===== src/rtl/fpu_pin_sequencer.sv =====
// Byte-serial pin front end for the FPU: assembles opcode + two operands, issues them, returns result + flags.
// Latency: 1 cycle from the 9th synchronized byte event to fpu_valid_o; FPU backpressure holds the request indefinitely.
module fpu_pin_sequencer #(
  parameter int SYNC_STAGES = 2,
  parameter int TIMEOUT     = 255,
  parameter int OUT_HOLD    = 4
) (
  input  logic        wb_clk_i,
  input  logic        wb_rst_i,
  input  logic [7:0]  pin_data_i,
  input  logic        pin_stb_i,
  input  logic        pin_sof_i,
  output logic [31:0] fpu_op_a_o,
  output logic [31:0] fpu_op_b_o,
  output logic [3:0]  fpu_opcode_o,
  output logic [2:0]  fpu_rmode_o,
  output logic        fpu_valid_o,
  input  logic        fpu_ready_i,
  input  logic [31:0] fpu_res_i,
  input  logic [4:0]  fpu_flags_i,
  input  logic        fpu_res_valid_i,
  output logic [7:0]  pin_data_o,
  output logic        pin_stb_o,
  output logic        busy_o,
  output logic        err_o
);

  localparam int TW = (TIMEOUT < 1) ? 1 : $clog2(TIMEOUT + 1);
  localparam int HW = (OUT_HOLD < 2) ? 1 : $clog2(OUT_HOLD);
  localparam logic [TW-1:0] TMO_MAX   = TW'(TIMEOUT);
  localparam logic [HW-1:0] HOLD_LAST = HW'(OUT_HOLD - 1);

  typedef enum logic [2:0] {S_IDLE, S_LOAD, S_ISSUE, S_WAIT, S_SEND} state_t;

  typedef struct packed {
    logic [31:0] op_b;
    logic [31:0] op_a;
    logic [2:0]  rmode;
    logic [3:0]  opcode;
  } req_t;

  typedef struct packed {
    logic [4:0]  flags;
    logic [31:0] res;
  } rsp_t;

  state_t                 state_q, state_d;
  logic [SYNC_STAGES-1:0] stb_sync, sof_sync;
  logic                   stb_prev;
  logic                   byte_evt, sof_evt;
  logic                   sof_accept, byte_store, busy_drop, tmo_abort;
  logic [3:0]             byte_cnt;
  logic [TW-1:0]          tmo_cnt;
  logic                   tmo_hit;
  logic [2:0]             send_idx;
  logic [HW-1:0]          hold_cnt;
  logic                   low_phase;
  logic                   send_last;
  logic                   err_q;
  req_t                   req_q;
  rsp_t                   rsp_q;

  // Strobe and SOF share the same depth so SOF lines up with its byte event.
  always_ff @(posedge wb_clk_i or posedge wb_rst_i) begin
    if (wb_rst_i) begin
      stb_sync <= '0;
      sof_sync <= '0;
      stb_prev <= 1'b0;
    end else begin
      stb_sync <= {stb_sync[SYNC_STAGES-2:0], pin_stb_i};
      sof_sync <= {sof_sync[SYNC_STAGES-2:0], pin_sof_i};
      stb_prev <= stb_sync[SYNC_STAGES-1];
    end
  end

  assign byte_evt  = stb_sync[SYNC_STAGES-1] & ~stb_prev;
  assign sof_evt   = sof_sync[SYNC_STAGES-1];
  assign tmo_hit   = (tmo_cnt == TMO_MAX);
  assign send_last = low_phase && (hold_cnt == HOLD_LAST) && (send_idx == 3'd4);

  assign sof_accept = byte_evt && sof_evt && ((state_q == S_IDLE) || (state_q == S_LOAD));
  assign byte_store = byte_evt && !sof_evt && (state_q == S_LOAD);
  assign busy_drop  = byte_evt && ((state_q == S_ISSUE) || (state_q == S_WAIT) || (state_q == S_SEND));
  assign tmo_abort  = ((state_q == S_LOAD) && !byte_evt && tmo_hit) ||
                      ((state_q == S_WAIT) && !fpu_res_valid_i && tmo_hit);

  always_ff @(posedge wb_clk_i or posedge wb_rst_i) begin
    if (wb_rst_i) state_q <= S_IDLE;
    else          state_q <= state_d;
  end

  always_comb begin
    state_d = state_q;
    case (state_q)
      S_IDLE:  if (byte_evt && sof_evt) state_d = S_LOAD;
      S_LOAD: begin
        if (byte_evt) begin
          if (!sof_evt && byte_cnt == 4'd8) state_d = S_ISSUE;
        end else if (tmo_hit) begin
          state_d = S_IDLE;
        end
      end
      S_ISSUE: if (fpu_ready_i) state_d = S_WAIT;
      S_WAIT: begin
        if (fpu_res_valid_i) state_d = S_SEND;
        else if (tmo_hit)    state_d = S_IDLE;
      end
      S_SEND:  if (send_last) state_d = S_IDLE;
      default: state_d = S_IDLE;
    endcase
  end

  // Idle-gap / result-wait counter restarts on every state change and every LOAD byte.
  always_ff @(posedge wb_clk_i or posedge wb_rst_i) begin
    if (wb_rst_i) begin
      tmo_cnt <= '0;
    end else if ((state_q != state_d) || ((state_q == S_LOAD) && byte_evt)) begin
      tmo_cnt <= '0;
    end else if (((state_q == S_LOAD) || (state_q == S_WAIT)) && !tmo_hit) begin
      tmo_cnt <= tmo_cnt + TW'(1);
    end
  end

  always_ff @(posedge wb_clk_i or posedge wb_rst_i) begin
    if (wb_rst_i) begin
      err_q <= 1'b0;
    end else if (sof_accept) begin
      err_q <= 1'b0;
    end else if (busy_drop || tmo_abort) begin
      err_q <= 1'b1;
    end
  end

  // Bytes land straight in the request register; a restart overwrites every field before issue.
  always_ff @(posedge wb_clk_i or posedge wb_rst_i) begin
    if (wb_rst_i) begin
      req_q    <= '0;
      byte_cnt <= '0;
    end else if (sof_accept) begin
      req_q.opcode <= pin_data_i[3:0];
      req_q.rmode  <= pin_data_i[6:4];
      byte_cnt     <= 4'd1;
    end else if (byte_store) begin
      case (byte_cnt)
        4'd1:    req_q.op_a[7:0]   <= pin_data_i;
        4'd2:    req_q.op_a[15:8]  <= pin_data_i;
        4'd3:    req_q.op_a[23:16] <= pin_data_i;
        4'd4:    req_q.op_a[31:24] <= pin_data_i;
        4'd5:    req_q.op_b[7:0]   <= pin_data_i;
        4'd6:    req_q.op_b[15:8]  <= pin_data_i;
        4'd7:    req_q.op_b[23:16] <= pin_data_i;
        4'd8:    req_q.op_b[31:24] <= pin_data_i;
        default: ;
      endcase
      byte_cnt <= byte_cnt + 4'd1;
    end
  end

  always_ff @(posedge wb_clk_i or posedge wb_rst_i) begin
    if (wb_rst_i) begin
      rsp_q <= '0;
    end else if ((state_q == S_WAIT) && fpu_res_valid_i) begin
      rsp_q <= {fpu_flags_i, fpu_res_i};
    end
  end

  // Each returned byte: OUT_HOLD cycles strobe high, then OUT_HOLD cycles low.
  always_ff @(posedge wb_clk_i or posedge wb_rst_i) begin
    if (wb_rst_i) begin
      send_idx  <= '0;
      hold_cnt  <= '0;
      low_phase <= 1'b0;
    end else if (state_q != S_SEND) begin
      send_idx  <= '0;
      hold_cnt  <= '0;
      low_phase <= 1'b0;
    end else if (hold_cnt == HOLD_LAST) begin
      hold_cnt  <= '0;
      low_phase <= ~low_phase;
      if (low_phase) send_idx <= send_idx + 3'd1;
    end else begin
      hold_cnt <= hold_cnt + HW'(1);
    end
  end

  always_comb begin
    fpu_valid_o = (state_q == S_ISSUE);
    busy_o      = (state_q != S_IDLE);
    pin_stb_o   = (state_q == S_SEND) && !low_phase;
    pin_data_o  = 8'h00;
    if (state_q == S_SEND) begin
      case (send_idx)
        3'd0:    pin_data_o = rsp_q.res[7:0];
        3'd1:    pin_data_o = rsp_q.res[15:8];
        3'd2:    pin_data_o = rsp_q.res[23:16];
        3'd3:    pin_data_o = rsp_q.res[31:24];
        3'd4:    pin_data_o = {3'b000, rsp_q.flags};
        default: pin_data_o = 8'h00;
      endcase
    end
  end

  assign fpu_op_a_o   = req_q.op_a;
  assign fpu_op_b_o   = req_q.op_b;
  assign fpu_opcode_o = req_q.opcode;
  assign fpu_rmode_o  = req_q.rmode;
  assign err_o        = err_q;

endmodule


===== config.mk =====
export PLATFORM = asap7
export DESIGN_NAME = fpu_pin_sequencer
export DESIGN_NICKNAME = d
export VERILOG_FILES = /design/src/rtl/fpu_pin_sequencer.sv
export SDC_FILE = /design/constraint.sdc
export NUM_CORES = 1
export LEC_CHECK = 0
export ABC_CLOCK_PERIOD_IN_PS = 390
export BUFFER_PORTS_ARGS = -buffer_cell BUFx4_ASAP7_75t_R
export CAP_MARGIN = 30
export CORE_MARGIN = 1
export CORE_UTILIZATION = 41
export CORNER = TC
export CTS_CLUSTER_DIAMETER = 8
export DETAILED_ROUTE_END_ITERATION = 8
export PLACE_DENSITY = 0.77
export SLEW_MARGIN = 40
export SYNTH_ARGS = -nofsm -noshare
export SYNTH_HDL_FRONTEND = slang
export SYNTH_SLANG_ARGS = --single-unit

===== constraint.sdc =====
# times in ps, capacitances in fF
create_clock -name wb_clk_i -period 390 [get_ports wb_clk_i]
set_input_delay 19.5 -clock wb_clk_i [delete_from_list [all_inputs] [get_ports wb_clk_i]]
set_output_delay 19.5 -clock wb_clk_i [all_outputs]
set_load 5 [all_outputs]

===== asap7_excerpts/config.mk =====
# From asap7/config.mk (excerpt)
# A value set with ?= is a default, which the design's own settings replace.
export DONT_USE_CELLS          = *x1p*_ASAP7* *xp*_ASAP7*
export DONT_USE_CELLS          += SDF* ICG*
export IO_PLACER_H             ?= M4
export IO_PLACER_V             ?= M5
export PLACE_DENSITY ?= 0.60
export MIN_ROUTING_LAYER       ?= M2
export MIN_CLK_ROUTING_LAYER   ?= M4
export MAX_ROUTING_LAYER       ?= M7

===== asap7_excerpts/tech.lef =====
# From asap7/lef/asap7_tech_1x_201209.lef (excerpt)
LAYER M1
  TYPE ROUTING ;
  DIRECTION VERTICAL ;
  PITCH 0.036 ;
  WIDTH 0.018 ;
END M1
LAYER M2
  TYPE ROUTING ;
  DIRECTION HORIZONTAL ;
  WIDTH 0.018 ;
  PITCH 0.045 0.036 ;
END M2
LAYER M3
  TYPE ROUTING ;
  DIRECTION VERTICAL ;
  PITCH 0.036 ;
  WIDTH 0.018 ;
END M3
LAYER M4
  TYPE ROUTING ;
  DIRECTION HORIZONTAL ;
  PITCH 0.048 ;
  WIDTH 0.024 ;
END M4
LAYER M5
  TYPE ROUTING ;
  DIRECTION VERTICAL ;
  PITCH 0.048 ;
  WIDTH 0.024 ;
END M5
LAYER M6
  TYPE ROUTING ;
  DIRECTION HORIZONTAL ;
  PITCH 0.064 ;
  WIDTH 0.032 ;
END M6
LAYER M7
  TYPE ROUTING ;
  DIRECTION VERTICAL ;
  PITCH 0.064 ;
  WIDTH 0.032 ;
  TYPE ROUTING ;
  DIRECTION VERTICAL ;
END M7
# From asap7/lef/asap7sc7p5t_28_R_1x_220121a.lef (excerpt)
SITE asap7sc7p5t
  CLASS CORE ;
  SIZE 0.054 BY 0.270 ;
END asap7sc7p5t

===== asap7_excerpts/setRC.tcl =====
# From asap7/setRC.tcl (excerpt)
# kohm/um and fF/um, for estimates until the routed wires are extracted.
set_layer_rc -layer M2 -resistance 4.62311E-02 -capacitance 1.84542E-01
set_layer_rc -layer M3 -resistance 3.63251E-02 -capacitance 1.53955E-01
set_layer_rc -layer M4 -resistance 2.03083E-02 -capacitance 1.89434E-01
set_layer_rc -layer M5 -resistance 1.93005E-02 -capacitance 1.71593E-01
set_layer_rc -layer M6 -resistance 1.18619E-02 -capacitance 1.76146E-01
set_layer_rc -layer M7 -resistance 1.25311E-02 -capacitance 1.47030E-01
set_wire_rc -signal -resistance 3.23151E-02 -capacitance 1.73323E-01
set_wire_rc -clock -resistance 5.13971E-02 -capacitance 1.44549E-01

===== asap7_excerpts/cells.lib =====
/* Excerpt of the cell library that the flow read, with its values unchanged. Cells: for some kinds
   of gate, the type with the most instances after synthesis (run 1). Some cells of the worst setup
   path after layout (run 1) are included. Delay tables are given for some arcs of that path. Units
   and nominal conditions, the same in each file, are given once. Everything else is left out. */
/* asap7/lib/NLDM/asap7sc7p5t_INVBUF_RVT_TT_nldm_220122.lib.gz */
library (asap7sc7p5t_INVBUF_RVT_TT_nldm_211120) {
  delay_model : table_lookup;
  capacitive_load_unit (1,ff);
  leakage_power_unit : "1pW";
  time_unit : "1ps";
  voltage_unit : "1V";
  nom_temperature : 25;
  nom_voltage : 0.7;
  operating_conditions (PVT_0P7V_25C) {
    process : 1;
    temperature : 25;
    voltage : 0.7;
  }
  lu_table_template (delay_template_7x7_x1) {
    variable_1 : input_net_transition;
    variable_2 : total_output_net_capacitance;
  }
  cell (BUFx4_ASAP7_75t_R) {
    area : 0.10206;
    pin (Y) {
      direction : output;
      function : "A";
      max_capacitance : 184.32;
      timing () {
        related_pin : "A";
        timing_sense : positive_unate;
        timing_type : combinational;
        cell_fall (delay_template_7x7_x1) {
          index_1 ("5, 10, 20, 40, 80, 160, 320");
          index_2 ("2.88, 5.76, 11.52, 23.04, 46.08, 92.16, 184.32");
          values ( \
            "26.2343, 29.8807, 35.8191, 46.0612, 65.2762, 102.994, 178.149", \
            "27.8941, 31.5193, 37.4587, 47.7371, 66.9636, 104.715, 179.896", \
            "31.4725, 35.1102, 41.0524, 51.3385, 70.5737, 108.308, 183.491", \
            "38.9116, 42.5448, 48.4766, 58.6905, 77.8623, 115.406, 190.55", \
            "50.9699, 54.8296, 60.9802, 71.3553, 90.5755, 128.231, 203.381", \
            "67.451, 71.7564, 78.3801, 89.2315, 108.58, 146.122, 221.033", \
            "89.6679, 94.5543, 101.947, 113.531, 133.21, 170.792, 245.969" \
          );
        }
      }
    }
    pin (A) {
      direction : input;
      capacitance : 0.538751;
    }
  }
  cell (INVx1_ASAP7_75t_R) {
    area : 0.04374;
    leakage_power () {
      value : 51.1588;
    }
    pin (Y) {
      direction : output;
      function : "!A";
      max_capacitance : 46.08;
    }
    pin (A) {
      direction : input;
      capacitance : 0.619928;
    }
  }
}
/* asap7/lib/NLDM/asap7sc7p5t_OA_RVT_TT_nldm_211120.lib.gz */
library (asap7sc7p5t_OA_RVT_TT_nldm_211120) {
  cell (OA21x2_ASAP7_75t_R) {
    area : 0.10206;
    leakage_power () {
      value : 177.822;
    }
    pin (Y) {
      direction : output;
      function : "(A1 * B) + (A2 * B)";
      max_capacitance : 92.16;
    }
    pin (A1) {
      direction : input;
      capacitance : 0.554684;
    }
    pin (A2) {
      direction : input;
      capacitance : 0.584891;
    }
    pin (B) {
      direction : input;
      capacitance : 0.572654;
    }
  }
}
/* asap7/lib/NLDM/asap7sc7p5t_SEQ_RVT_TT_nldm_220123.lib */
library (asap7sc7p5t_SEQ_RVT_TT_nldm_220123) {
  cell (DFFASRHQNx1_ASAP7_75t_R) {
    area : 0.37908;
    leakage_power () {
      value : 288.555;
    }
    pin (QN) {
      direction : output;
      function : "IQN";
      max_capacitance : 46.08;
    }
    pin (CLK) {
      direction : input;
      capacitance : 0.462899;
    }
    pin (D) {
      direction : input;
      capacitance : 0.561679;
    }
    pin (RESETN) {
      direction : input;
      capacitance : 0.73979;
    }
    pin (SETN) {
      direction : input;
      capacitance : 1.07945;
    }
    ff (IQN,IQNN) {
      clear : "!SETN";
      clocked_on : "CLK";
      next_state : "!D";
      preset : "!RESETN";
    }
  }
}
/* asap7/lib/NLDM/asap7sc7p5t_SIMPLE_RVT_TT_nldm_211120.lib.gz */
library (asap7sc7p5t_SIMPLE_RVT_TT_nldm_211120) {
  lu_table_template (delay_template_7x7_x1) {
    variable_1 : input_net_transition;
    variable_2 : total_output_net_capacitance;
  }
  cell (NAND2x1_ASAP7_75t_R) {
    area : 0.08748;
    leakage_power () {
      value : 91.2355;
    }
    pin (Y) {
      direction : output;
      function : "(!A) + (!B)";
      max_capacitance : 46.08;
    }
    pin (A) {
      direction : input;
      capacitance : 0.990183;
    }
    pin (B) {
      direction : input;
      capacitance : 0.990331;
    }
  }
  cell (NOR2x1_ASAP7_75t_R) {
    area : 0.08748;
    pin (Y) {
      direction : output;
      function : "(!A * !B)";
      max_capacitance : 46.08;
      timing () {
        related_pin : "B";
        timing_sense : negative_unate;
        timing_type : combinational;
        cell_fall (delay_template_7x7_x1) {
          index_1 ("5, 10, 20, 40, 80, 160, 320");
          index_2 ("0.72, 1.44, 2.88, 5.76, 11.52, 23.04, 46.08");
          values ( \
            "7.43746, 9.9339, 14.7059, 24.0768, 42.7838, 80.1094, 154.764", \
            "9.06089, 11.5417, 16.4448, 25.7787, 44.5342, 81.8424, 156.466", \
            "11.6821, 14.8341, 19.867, 29.299, 48.0189, 85.2409, 159.968", \
            "15.2783, 19.5744, 26.2043, 36.3938, 55.0684, 92.5107, 166.811", \
            "20.1884, 25.9605, 35.1044, 48.7026, 69.7167, 107.044, 181.205", \
            "26.9752, 34.8514, 47.2917, 66.0905, 94.0984, 135.964, 210.14", \
            "36.3657, 47.0843, 63.6853, 89.4632, 127.108, 184.665, 268.804" \
          );
        }
      }
    }
    pin (A) {
      direction : input;
      capacitance : 1.00136;
    }
    pin (B) {
      direction : input;
      capacitance : 1.01718;
    }
  }
}

Word-level counts from Yosys, hierarchy flattened:

Index checks and enable logic that the tools add are counted.

* add/sub/neg operators: 4
* equality and inequality tests: 20
* mux-type cells: 23
* bitwise operators: 4
* reductions and logical operators: 45

Operators with widths (number)
* 8-bit one-hot mux with 5 select lines: 1
* 3-bit two-way mux: 10
* 8-bit two-way mux: 3
* 3-bit AND reduction: 8
* 4-bit by 3-bit equality test with 1-bit output, second input constant: 4
* 1-bit logical AND: 16
* 3-bit one-hot mux with 5 select lines: 1
* 3-bit by 2-bit equality test with 1-bit output, second input constant: 4
* 2-bit nonzero test: 5
* 8-bit by 1-bit adder with 8-bit output, second input constant: 1
* 4-bit by 2-bit equality test with 1-bit output, second input constant: 2
* 8-bit equality test, second input constant: 1
* 4-bit two-way mux: 2
* 1-bit logical OR: 7
* 3-bit by 1-bit equality test with 1-bit output, second input constant: 2
* 3-bit equality test, second input constant: 2
* 3-bit zero test: 2
* 1-bit zero test: 5
* 4-bit by 1-bit adder with 4-bit output, second input constant: 1
* 4-bit by 1-bit equality test with 1-bit output, second input constant: 1
* 4-bit equality test, second input constant: 1
* 1-bit two-way mux: 4
* 2-bit two-way mux: 2
* 3-bit by 1-bit adder with 3-bit output, second input constant: 1
* 8 further kinds: 10

* flip-flop bits (word level): 135
* input port bits: 51
* word-level logic and storage cells: 118

Longest topological paths before layout:

Gate-level depths: netlist (run 1).

* depth in word-level cells: 9
* gate-level depth with buffers: 9

Worst setup path after synthesis (run 1):

OpenSTA, ideal clock, no wires.

* path type: register to register
* start point: reg state_q[1]
* end point: reg req_q, in the netlist fpu_op_b_o[31]
* library setup time: 18.8 ps
* arrival: 286.7 ps
* data required time: 371.2 ps
* slack: 84.6 ps
* stages on the path, launching flop included: 9
* path buffers: 3
* period minus slack after synthesis: 305.4 ps
* cells stage by stage: DFFASRHQNx1 INVx2 OR5x1 BUFx6f OR3x1 BUFx6f BUFx12f NAND2x2 OA21x2

* cells in the longest elaborated chain, start to end: 5
* elaborated cells between the ends (all ways): 7
* classes of those cells: 1 x eq/ne; 1 x bitwise; 5 x reduce/logical

Ends and longest elaborated chain
* from (decl): RTL line 47 `state_t state_q, state_d;`
* from (signal assigned): RTL line 89 `else state_q <= state_d;`
* 3-bit by 1-bit equality test with 1-bit output / 3-bit zero test (equally long branches): RTL line 81, 82
* 1-bit logical OR: RTL line 81 `assign sof_accept = byte_evt && sof_evt && ((state_q == S_IDLE) || (state_q == S_LOAD));`
* 1-bit logical AND: RTL line 81
* 1-bit NOT (no line)
* 3-bit AND reduction (no line) (*)
* to (decl): RTL line 60 `req_t req_q;`

Mark *: on every way between the ends. The rest lies on a longest branch, timed or not.
A chain may end at the register's enable or synchronous reset.

Final worst setup path (run 1):

* start point: reg send_idx[2]
* end point: out pin_data_o[4]

* cells in the longest elaborated chain, start to end: 3
* elaborated cells between the ends (all ways): 7
* classes of those cells: 4 x eq/ne; 2 x mux; 1 x reduce/logical

Ends and longest elaborated chain
* from (decl): RTL line 55 `logic [2:0] send_idx;`
* from (signal assigned): RTL line 180 `if (low_phase) send_idx <= send_idx + 3'd1;`
* 3-bit equality test (tied with other cells): RTL line 192 `case (send_idx)`
* 8-bit one-hot mux with 5 select lines (*): RTL line 192
* 8-bit two-way mux (*): RTL line 191 `if (state_q == S_SEND) begin`
* to (decl): RTL line 22 `output logic [7:0] pin_data_o,`

Marks and branches as above.

Cells and area after synthesis (run 1), for the excerpt's cell types:

Cells by type
* DFFASRHQNx1: number 135, total area 51.176 sq um
* OA21x2: number 112, total area 11.431 sq um
* NAND2x1: number 111, total area 9.710 sq um
* INVx1: number 90, total area 3.937 sq um
* NOR2x1: number 10, total area 0.875 sq um
* other types (28): number 165, total area 17.583 sq um
* all cells: number 623, total area 94.712 sq um

Slew, load and delay along the final worst setup path (run 1):

Loads are pin plus wire capacitance. Wire resistance can move a delay away from a plain table lookup.

* path type: register to output
* clock arrival at the launching flip-flop: 83.2 ps

Arcs
* DFFASRHQNx1: pins CLK to QN, transitions rise to fall, wire delay to the input 0.0 ps, input transition 14.8 ps, fanout 4, load capacitance 2.87 fF, cell delay 70.2 ps, arrival at the output 153.5 ps
* INVx1: pins A to Y, transitions fall to rise, wire delay to the input 0.5 ps, input transition 38.5 ps, fanout 11, load capacitance 8.14 fF, cell delay 47.9 ps, arrival at the output 201.9 ps
* OR3x1: pins C to Y, transitions rise to rise, wire delay to the input 1.0 ps, input transition 79.2 ps, fanout 7, load capacitance 5.02 fF, cell delay 46.8 ps, arrival at the output 249.7 ps
* OA222x2: pins A2 to Y, transitions rise to rise, wire delay to the input 0.8 ps, input transition 49.6 ps, fanout 1, load capacitance 1.06 fF, cell delay 44.7 ps, arrival at the output 295.2 ps
* NOR2x1: pins B to Y, transitions rise to fall, wire delay to the input 0.1 ps, input transition 14.6 ps, fanout 1, load capacitance 0.87 fF, cell delay 10.8 ps, arrival at the output 306.1 ps
* BUFx4: pins A to Y, transitions fall to fall, wire delay to the input 0.1 ps, input transition 25.7 ps, fanout 1, load capacitance 5.21 fF, cell delay 36.3 ps, arrival at the output 342.5 ps

* arrival: 343.0 ps
* data required time: 370.5 ps
* slack: 27.5 ps

==> results.sh, run 1 <==
export IMPL_slew_violations=0
export IMPL_cp_max_fo=11
export IMPL_initialDrtViolationCount=216
export IMPL_p_sw_share_pct=34.1
export IMPL_final_cell_mix="140 x BUFx2, 135 x DFFASRHQNx1, 135 x TIEHIx1"
export IMPL_fmax_mhz=2760
export IMPL_drive_gt1_share_pct=46.5
export IMPL_initial_utilization_pct=42.2
export IMPL_crit_type="flop to primary output"
export IMPL_failed_checks="negative hold slack"
export IMPL_dpl_cell_area_um2=114
export IMPL_die_area_um2=296
export IMPL_n_antenna_cell=0
export IMPL_critPathMaxStageDelay_ps=70
export IMPL_cts_buffers=17
export IMPL_yosysSeqAreaShare_pct=54.0
export IMPL_layout_commonest_cell="BUFx2"
export IMPL_cts_sinks=135
export IMPL_clock_latency_ps=84
export IMPL_slowest_stage="DFFASRHQNx1"
export IMPL_synth_top_area_share_pct=54.0
export IMPL_syn_avg_cell_area_um2=0.152
export IMPL_worstPathCellList="INVx1 -> OR3x1 -> OA222x2 -> NOR2x1 -> BUFx4"
export IMPL_synth_cells=623
export IMPL_hold_path_class="primary input to async pin"
export IMPL_worstMarginPinSlew_ps=163
export IMPL_finalSetupTns_ps=0
export IMPL_comb_power_share_pct=38.3
export IMPL_ios=134
export IMPL_internal_power_mw=1.05
export IMPL_synth_top_cells_by_area="DFFASRHQNx1 54%, OA21x2 12%, NAND2x1 10%, INVx1 4.2%, OR3x1 1.9%"
export IMPL_die_x_um=17.2
export IMPL_worst_hold_slack_ps=-1.27
export IMPL_ys_ff_latch=135
export IMPL_first_global_vias=6609
export IMPL_final_cell_area_um2=129
export IMPL_setup_violations=0
export IMPL_ant_nets=0
export IMPL_cpLargestDelayFamily="buffers and inverters"
export IMPL_status="finished, violations left"
export IMPL_cts_resized=0
export IMPL_drc_errors=0
export IMPL_crit_required_ps=371
export IMPL_critPathBufInv=2
export IMPL_grt_setup_unrepaired="no"
export IMPL_drv_cap=0
export IMPL_path_clk_slew_ps=16
export IMPL_cts_root_buffer="BUFx4"
export IMPL_drt_pass1_iter_count=3
export IMPL_yosysUniqueCellTypes=33
export IMPL_vias_per_cell=6.21
export IMPL_coreArea_um2=225
export IMPL_gr_total_overflow=0
export IMPL_hold_viol=2
export IMPL_period_share_pct=93.0
export IMPL_cts_htree_levels=4
export IMPL_vdd_drop_max_uv=4650
export IMPL_area_growth_syn_to_layout_pct=36.5
export IMPL_synth_top_area_cell="DFFASRHQNx1"
export IMPL_avgRoutedWirePerCell_um=1.82
export IMPL_critPathLaunchType="flop"
export IMPL_power_density_nw_per_um2=12400
export IMPL_cellLeakagePower_nw=105
export IMPL_grt_pass1_wl_um=3370
export IMPL_fin_worst_skew_ps=5.94
export IMPL_dp_hpwl_um=1370
export IMPL_period_needed_ps=363
export IMPL_clock_path_buffers=2
export IMPL_synth_warnings=1
export IMPL_track_usage_pct=8.76
export IMPL_cts_tree="built"
export IMPL_netSwitchingPower_mw=0.545
export IMPL_dieHeight_um=17.2
export IMPL_power_mw=1.60
export IMPL_max_slew_margin_pct=49.2
export IMPL_clkPwrFrac_pct=25.3
export IMPL_final_util_pct=57.6
export IMPL_synth_area_um2=94.7
export IMPL_port_buffers=133
export IMPL_num_vias=7076
export IMPL_p_seq_share_pct=36.4
export IMPL_wl_um=2070
export IMPL_cp_arrival_ps=343
export IMPL_gp_congestion=0.565
export IMPL_final_nets=1068
export IMPL_grt_max_degree=75
export IMPL_rows=55
export IMPL_endpoint_kind="primary output"
==> power by group through the flow <==
stage | Combinational, mW | Clock, mW | Sequential, mW
after floorplan | 0.419 | 0 | 0.571
after global placement | 0.542 | 0 | 0.589
after detailed placement | 0.548 | 0 | 0.587
after CTS | 0.610 | 0.407 | 0.582
after global routing | 0.638 | 0.421 | 0.590
final | 0.612 | 0.404 | 0.583
==> Yosys cell counts, drive strengths merged <==
library cell,n
XOR2,4
NOR2,10
AO22,1
OR5,8
OAI21,7
AND2,12
AND3,15
OA21,112
OR2,13
AO33,1
XNOR2,3
AO32,1
OR4,4
AND4,4
OA211,1
INV,92
NAND2,112
BUF,42
AOI21,1
OA222,7
OA22,7
AND5,2
DFFASRHQN,135
TIEHI,1
OR3,21
AOI22,1
AO21,6
==> area by class of cell <==
cell class | instances | area (µm²)
repair buffers | 283 | 24.8
clock inverters | 12 | 1.14
inverters | 92 | 4.13
clock buffers | 20 | 3.92
fillers | 1119 | 95.3
tie cells | 135 | 5.90
flip-flops and latches | 135 | 51.2
multi-input cells | 353 | 35.0
well taps | 110 | 3.21
==> through the flow <==
stage / std cells / hold WS [ps] / setup WS [ps]
final: 1140 / -1.27 / 27.5
after global routing: 1140 / 3.32 / 13.3
after CTS: 1138 / 0.382 / 27.1
after detailed placement: 968 / 32.1 / 41.3
after global placement: 968 / 32.1 / 49.1
after floorplan: 757 / 9.12 / 6.20
==> sequential cells by signal, summed over array words and instances (netlist names) <==
register      flops
rsp_q            37
fpu_op_a_o       32
fpu_op_b_o       32
tmo_cnt           8
byte_cnt          4
fpu_opcode_o      4
fpu_rmode_o       3
send_idx          3
state_q           3
hold_cnt          2
sof_sync          2
stb_sync          2
err_o             1
low_phase         1
stb_prev          1
==> worst reg2reg max path, stage by stage, from the launching register on <==
cell         delay (ps)
DFFASRHQNx1          73
INVx2                24
OR5x1                73
OR5x1               106
NAND2x1              34
OA21x2               27
==> metal layers <==
| layer | part of all wire, % | vias to the layer above | track usage (%) | wire (µm) |
|---|---|---|---|---|
| M6 | 0 | 0 | 0 | 0 |
| M5 | 2.5 | 0 | 1.90 | 52 |
| M2 | 39 | 3872 | 21.2 | 800 |
| M3 | 49 | 474 | 17.0 | 1010 |
| M4 | 10 | 69 | 2.96 | 213 |
| M1 | - | 2661 | - | - |
| M7 | 0 | - | 0 | 0 |
==> kinds of logic after synthesis <==
group,synth area share [%]
flops,54.0
simple gates,19.1
xor+xnor,1.19
compound gates,16.7
other cells,0.0462
buf+inv,9.01
==> worst paths after layout <==
path,start,end,slack [ps],cells after the start
setup / recovery,send_idx[2]$_DFFE_PP0P_,pin_data_o[4],27,5
hold / removal,wb_rst_i,fpu_op_a_o[0]$_DFFE_PP0P_,-1,4
setup reg to reg,state_q[1]$_DFF_PP0_,fpu_op_a_o[0]$_DFFE_PP0P_,34,5
hold reg to reg,stb_sync[0]$_DFF_PP0_,stb_sync[1]$_DFF_PP0_,47,1
max in group asynchronous,wb_rst_i,fpu_opcode_o[3]$_DFFE_PP0P_,274,5
min in group wb_clk_i,fpu_ready_i,state_q[0]$_DFF_PP0_,8,4
==> what timing repair did <==
item	4_1_cts	5_1_grt
setup buffers	0	0
hold endpoints to repair	173	2
hold buffers	138	2
(Power assumes the default switching activity.)
==> inputs of run 2 (changes only) <==
Settings changed: CORE_UTILIZATION 41 to 45, PLACE_DENSITY 0.77 to 0.79.
==> results.sh, run 2 (synthesis gave the netlist of run 1 again) <==
export IMPL_gr_total_overflow=0
export IMPL_cts_root_buffer="BUFx4"
export IMPL_cp_max_fo=11
export IMPL_crit_required_ps=371
export IMPL_p_seq_share_pct=36.5
export IMPL_busiest_layer="M2"
export IMPL_hold_path_class="primary input to flop"
export IMPL_internal_power_mw=1.06
export IMPL_vias_per_cell=6.22
export IMPL_drc_errors=0
export IMPL_p_sw_share_pct=33.6
export IMPL_cts_hold_fix_buffers=138
export IMPL_avgRoutedWirePerCell_um=1.77
export IMPL_cts_htree_levels=4
export IMPL_dieHeight_um=16.5
export IMPL_cellLeakagePower_nw=106
export IMPL_finalSetupTns_ps=0
export IMPL_worstPathCellList="INVx1 -> OR3x1 -> OA222x2 -> NOR2x1 -> BUFx4"
export IMPL_status="finished clean"
export IMPL_cts_resized=0
export IMPL_final_cell_mix="141 x BUFx2, 135 x DFFASRHQNx1, 135 x TIEHIx1"
export IMPL_clock_path_buffers=2
export IMPL_first_global_vias=6522
export IMPL_period_needed_ps=365
export IMPL_path_clk_slew_ps=16
export IMPL_final_nets=1071
export IMPL_cpLargestDelayFamily="buffers and inverters"
export IMPL_netSwitchingPower_mw=0.538
export IMPL_fmax_mhz=2740
export IMPL_port_buffers=133
export IMPL_rows=53
export IMPL_power_density_nw_per_um2=12400
export IMPL_slowest_stage="DFFASRHQNx1"
export IMPL_critPathBufInv=2
export IMPL_clock_latency_ps=84
export IMPL_vdd_drop_max_uv=4550
export IMPL_fin_worst_skew_ps=6.21
export IMPL_n_antenna_cell=0
export IMPL_drt_pass1_iter_count=4
export IMPL_die_area_um2=272
export IMPL_layout_commonest_cell="BUFx2"
export IMPL_largest_reg_flops=37
export IMPL_area_growth_syn_to_layout_pct=36.8
export IMPL_period_share_pct=93.6
export IMPL_track_usage_pct=9.24
export IMPL_cts_sinks=135
export IMPL_initialDrtViolationCount=140
export IMPL_max_slew_margin_pct=53.2
export IMPL_grt_util_m3_pct=18.2
export IMPL_critPathLaunchType="flop"
export IMPL_dpl_cell_area_um2=114
export IMPL_num_vias=7089
export IMPL_hold_viol=0
export IMPL_use_m2_pct=21.4
export IMPL_crit_type="flop to primary output"
export IMPL_cp_arrival_ps=346
export IMPL_m4_usage_pct=3.08
export IMPL_dp_hpwl_um=1320
export IMPL_die_x_um=16.5
export IMPL_cts_tree="built"
export IMPL_ios=134
export IMPL_worstMarginPinSlew_ps=150
export IMPL_wl_um=2010
export IMPL_clkPwrFrac_pct=25.7
export IMPL_critPathMaxStageDelay_ps=72
export IMPL_slew_violations=0
export IMPL_setup_violations=0
export IMPL_grt_setup_unrepaired="no"
export IMPL_grt_max_degree=84
export IMPL_comb_power_share_pct=37.9
export IMPL_regMostFlops="rsp_q"
export IMPL_initial_utilization_pct=45.7
export IMPL_coreArea_um2=207
export IMPL_grt_pass1_wl_um=3200
export IMPL_drv_cap=0
export IMPL_drive_gt1_share_pct=46.7
export IMPL_ant_nets=0
export IMPL_gp_congestion=0.562
export IMPL_endpoint_kind="primary output"
export IMPL_cts_buffers=17
export IMPL_final_cell_area_um2=130
export IMPL_postCtsSetupBuffers=0
-- run 2: cell count changes in the layout (fill, tap and decap cells not counted) --
cell    before  now
INVx3        4    1
BUFx10      18   19
INVx4        4    6
INVx6        4    3
BUFx2      140  141
BUFx3        8   10
INVx5        2    3
-- run 2: worst paths after layout --
| kind | start | endpoint | slack [ps] | cells after the start |
|---|---|---|---|---|
| setup / recovery | send_idx[2]$_DFFE_PP0P_ | pin_data_o[4] | 25 | 5 |
| hold / removal | fpu_res_valid_i | state_q[1]$_DFF_PP0_ | 5 | 5 |
| setup reg to reg | state_q[0]$_DFF_PP0_ | rsp_q[20]$_DFFE_PP0P_ | 32 | 7 |
| hold reg to reg | sof_sync[0]$_DFF_PP0_ | sof_sync[1]$_DFF_PP0_ | 46 | 1 |
| max in group asynchronous | wb_rst_i | rsp_q[8]$_DFFE_PP0P_ | 249 | 6 |
| min in group asynchronous | wb_rst_i | fpu_op_a_o[0]$_DFFE_PP0P_ | 11 | 5 |
-- run 2: worst reg2reg max path: stages (launching register included) --
cell         delay, ps
DFFASRHQNx1         88
INVx1               37
NAND2x1             31
OR2x2               35
BUFx6f              41
NAND2x1             61
OA21x2              27
BUFx2               19
-- run 2: routing by layer --
layer,part of all wire (%),vias to the layer above,wire length (µm)
M1,-,2667,-
M2,36,3867,714
M7,0,-,0
M4,12,75,237
M6,0,0,0
M5,3.2,0,65
M3,49,480,993
-- run 2: area by class of cell --
| cell class | count | area [µm²] |
|---|---|---|
| Tap cell | 106 | 3.09 |
| Clock inverter | 11 | 1.08 |
| Sequential cell | 135 | 51.2 |
| Fill cell | 987 | 77.6 |
| Tie cell | 135 | 5.90 |
| Multi-Input combinational cell | 353 | 35.0 |
| Clock buffer | 21 | 4.13 |
| Inverter | 92 | 4.13 |
| Timing Repair Buffer | 286 | 25.1 |
-- run 2: through the flow --
stage          std cells  worst slack [ps]  total power [mW]  hold slack [ps]  util, %
6_report            1139              24.8              1.60             4.88     62.6
5_1_grt             1139              15.7              1.65             1.57     62.6
4_1_cts             1136              25.9              1.60            0.218     62.4
3_5_place_dp         966              53.5              1.13             32.1     55.1
3_3_place_gp         966              59.1              1.13             32.1     55.1
2_1_floorplan        757              6.20             0.991             9.12        -
-- run 2: power by group through the flow --
stage / Combinational [mW] / Sequential, mW / Clock [mW]
5_1_grt: 0.632 / 0.591 / 0.427
3_3_place_gp: 0.537 / 0.589 / 0
6_report: 0.607 / 0.584 / 0.411
4_1_cts: 0.604 / 0.583 / 0.415
3_5_place_dp: 0.542 / 0.589 / 0
2_1_floorplan: 0.419 / 0.571 / 0
==> inputs of run 3 (changes only) <==
Settings changed: ABC_AREA from default to 1, TNS_END_PERCENT from default to 100.
==> results.sh, run 3 <==
export IMPL_ios=134
export IMPL_die_x_um=16.7
export IMPL_yosysSeqAreaShare_pct=52.5
export IMPL_grt_pass1_wl_um=3530
export IMPL_hold_viol=0
export IMPL_area_growth_syn_to_layout_pct=38.5
export IMPL_ys_ff_latch=135
export IMPL_m4_usage_pct=3.09
export IMPL_internal_power_mw=0.651
export IMPL_cellLeakagePower_nw=119
export IMPL_worst_slack_ps=19.8
export IMPL_cts_root_buffer="BUFx4"
export IMPL_vias_per_cell=6.26
export IMPL_comb_power_share_pct=21.1
export IMPL_busiest_layer="M3"
export IMPL_synth_area_um2=97.4
export IMPL_regToRegSetupSlack_ps=52
export IMPL_hold_path_class="primary input to flop"
export IMPL_cp_max_fo=12
export IMPL_largest_reg_flops=37
export IMPL_grt_util_m3_pct=20.9
export IMPL_synth_top_area_share_pct=52.5
export IMPL_place_ws_ps=62.8
export IMPL_period_needed_ps=370
export IMPL_crit_type="flop to primary output"
export IMPL_worstMarginPinSlew_ps=165
export IMPL_first_global_vias=7152
export IMPL_initial_utilization_pct=45.6
export IMPL_placedCellCount=1022
export IMPL_clkPwrFrac_pct=41.1
export IMPL_synth_cells=661
export IMPL_avgRoutedWirePerCell_um=1.82
export IMPL_period_share_pct=94.9
export IMPL_path_clk_slew_ps=16
export IMPL_port_buffers=133
export IMPL_p_seq_share_pct=37.8
export IMPL_cts_sinks=135
export IMPL_regMostFlops="rsp_q"
export IMPL_clock_path_buffers=2
export IMPL_track_usage_pct=9.67
export IMPL_ys_async_sr_fraction_pct=100
export IMPL_fin_worst_skew_ps=5.88
export IMPL_use_m2_pct=20.8
export IMPL_slew_violations=0
export IMPL_power_density_nw_per_um2=7250
export IMPL_status="finished clean"
export IMPL_gr_total_overflow=0
export IMPL_synth_top_area_cell="DFFASRHQNx1"
export IMPL_drt_pass1_iter_count=4
export IMPL_yosysUniqueCellTypes=31
export IMPL_cp_arrival_ps=351
export IMPL_endpoint_kind="primary output"
export IMPL_clock_latency_ps=85
export IMPL_dieHeight_um=16.7
export IMPL_grt_setup_unrepaired="no"
export IMPL_p_sw_share_pct=33.4
export IMPL_rows=54
export IMPL_power_mw=0.977
export IMPL_synth_top_cells_by_area="DFFASRHQNx1 53%, OAI21x1 9.9%, AO21x1 7.1%, NOR2x1 6.6%, INVx1 5.2%"
export IMPL_synth_ff_type="DFFASRHQNx1"
export IMPL_cts_buffers=17
export IMPL_final_cell_mix="142 x BUFx2, 135 x DFFASRHQNx1, 135 x TIEHIx1"
export IMPL_max_slew_margin_pct=48.4
export IMPL_vdd_drop_max_uv=2960
export IMPL_synth_commonest_cells="135 x DFFASRHQNx1, 115 x INVx1, 83 x OAI21x1"
export IMPL_critPathLaunchType="flop"
export IMPL_crit_required_ps=371
export IMPL_drv_cap=0
export IMPL_wl_um=2170
export IMPL_syn_avg_cell_area_um2=0.147
export IMPL_coreArea_um2=213
export IMPL_die_area_um2=279
export IMPL_synth_warnings=1
export IMPL_grt_max_degree=75
export IMPL_fill_cells=988
export IMPL_final_nets=1126
export IMPL_ant_nets=0
export IMPL_cts_tree="built"
export IMPL_dp_hpwl_um=1480
export IMPL_setup_violations=0
export IMPL_finalSetupTns_ps=0
export IMPL_drc_errors=0
export IMPL_gp_congestion=0.554
export IMPL_yosysMostFrequentCell="DFFASRHQNx1"
export IMPL_cts_htree_levels=4
export IMPL_drive_gt1_share_pct=34.1
export IMPL_netSwitchingPower_mw=0.326
export IMPL_layout_cells_non_filler=1196
export IMPL_layout_commonest_cell="BUFx2"
export IMPL_fmax_mhz=2700
export IMPL_n_antenna_cell=0
export IMPL_initialDrtViolationCount=174
export IMPL_num_vias=7490
-- run 3: cell count changes in the layout (fill, tap and decap cells not counted), moves of 8 or more --
cell     before  now
AO21x1        6   79
AOI21x1       1    9
OR5x1         8    0
NOR2x1       10   73
OR3x1        21   13
NAND2x1     111   36
OA21x2      112   12
INVx1        89  114
OAI21x1       7   83
AND3x1       15   25
OR2x2        13    0
-- run 3: cell type report --
cell class                 count  area (µm²)  area share (%)
clock buffer                  18        3.54            2.63
timing repair buffer         287        25.2            18.7
sequential                   135        51.2            38.0
tie                          135        5.90            4.38
multi-input combinational    379        38.4            28.5
inverter                     120        5.38            3.99
clock inverter                14        2.06            1.52
tap                          108        3.15            2.34
-- run 3: cell families after synthesis --
group / count (synthesis) / share of synthesized area, %
AO/OA/AOI/OAI: 203 / 22.4
AND/OR/NAND/NOR: 173 / 16.4
buffers and inverters: 146 / 8.07
flip-flops: 135 / 52.5
XOR/XNOR: 3 / 0.494
other: 1 / 0.0449
-- run 3: power by group through the flow --
stage                     Combinational (mW)  Clock (mW)  Sequential (mW)
after global placement                 0.186           0            0.378
after detailed placement               0.188           0            0.378
after CTS                              0.206       0.404            0.370
final                                  0.206       0.401            0.370
after floorplan                        0.126           0            0.379
after global routing                   0.216       0.418            0.371
-- run 3: critical path: stages, from the launching register on --
cell and delay (ps):
DFFASRHQNx1 69, BUFx3 34, INVx1 32, AND3x4 47, INVx2 27, AOI21x1 20
BUFx4 33
-- run 3: repair_timing --
| action | CTS | global route |
|---|---|---|
| hold buffers | 141 | 1 |
| gates resized for setup | 1 | 1 |
| hold endpoints to repair | 157 | 4 |
| setup endpoints to repair | 5 | 5 |
| setup buffers | 0 | 0 |
-- run 3: final timing paths --
path	cells past startpoint	endpoint	from
min in group asynchronous	4	fpu_op_a_o[22]$_DFFE_PP0P_	wb_rst_i
setup reg to reg	8	fpu_op_a_o[19]$_DFFE_PP0P_	state_q[1]$_DFF_PP0_
hold reg to reg	1	sof_sync[1]$_DFF_PP0_	sof_sync[0]$_DFF_PP0_
max in group asynchronous	5	fpu_op_a_o[15]$_DFFE_PP0P_	wb_rst_i
setup / recovery	6	pin_data_o[0]	state_q[2]$_DFF_PP0_
hold / removal	4	state_q[2]$_DFF_PP0_	fpu_res_valid_i
-- run 3: metrics by stage --
step | utilization (%) | hold WS (ps) | area [µm²]
2_1_floorplan | - | 9.12 | 103
3_3_place_gp | 55.7 | 32.2 | 119
3_5_place_dp | 55.7 | 32.1 | 119
4_1_cts | 63.1 | 0.550 | 135
5_1_grt | 63.2 | 1.57 | 135
6_report | 63.2 | 4.18 | 135
-- run 3: per-layer routing --
metal | routed length, µm | part of all wire [%] | vias to the layer above
M1 | - | - | 2814
M2 | 741 | 34 | 4123
M3 | 1170 | 54 | 476
M4 | 213 | 9.8 | 77
M5 | 53 | 2.4 | 0
M6 | 0 | 0 | 0
M7 | 0 | 0 | -
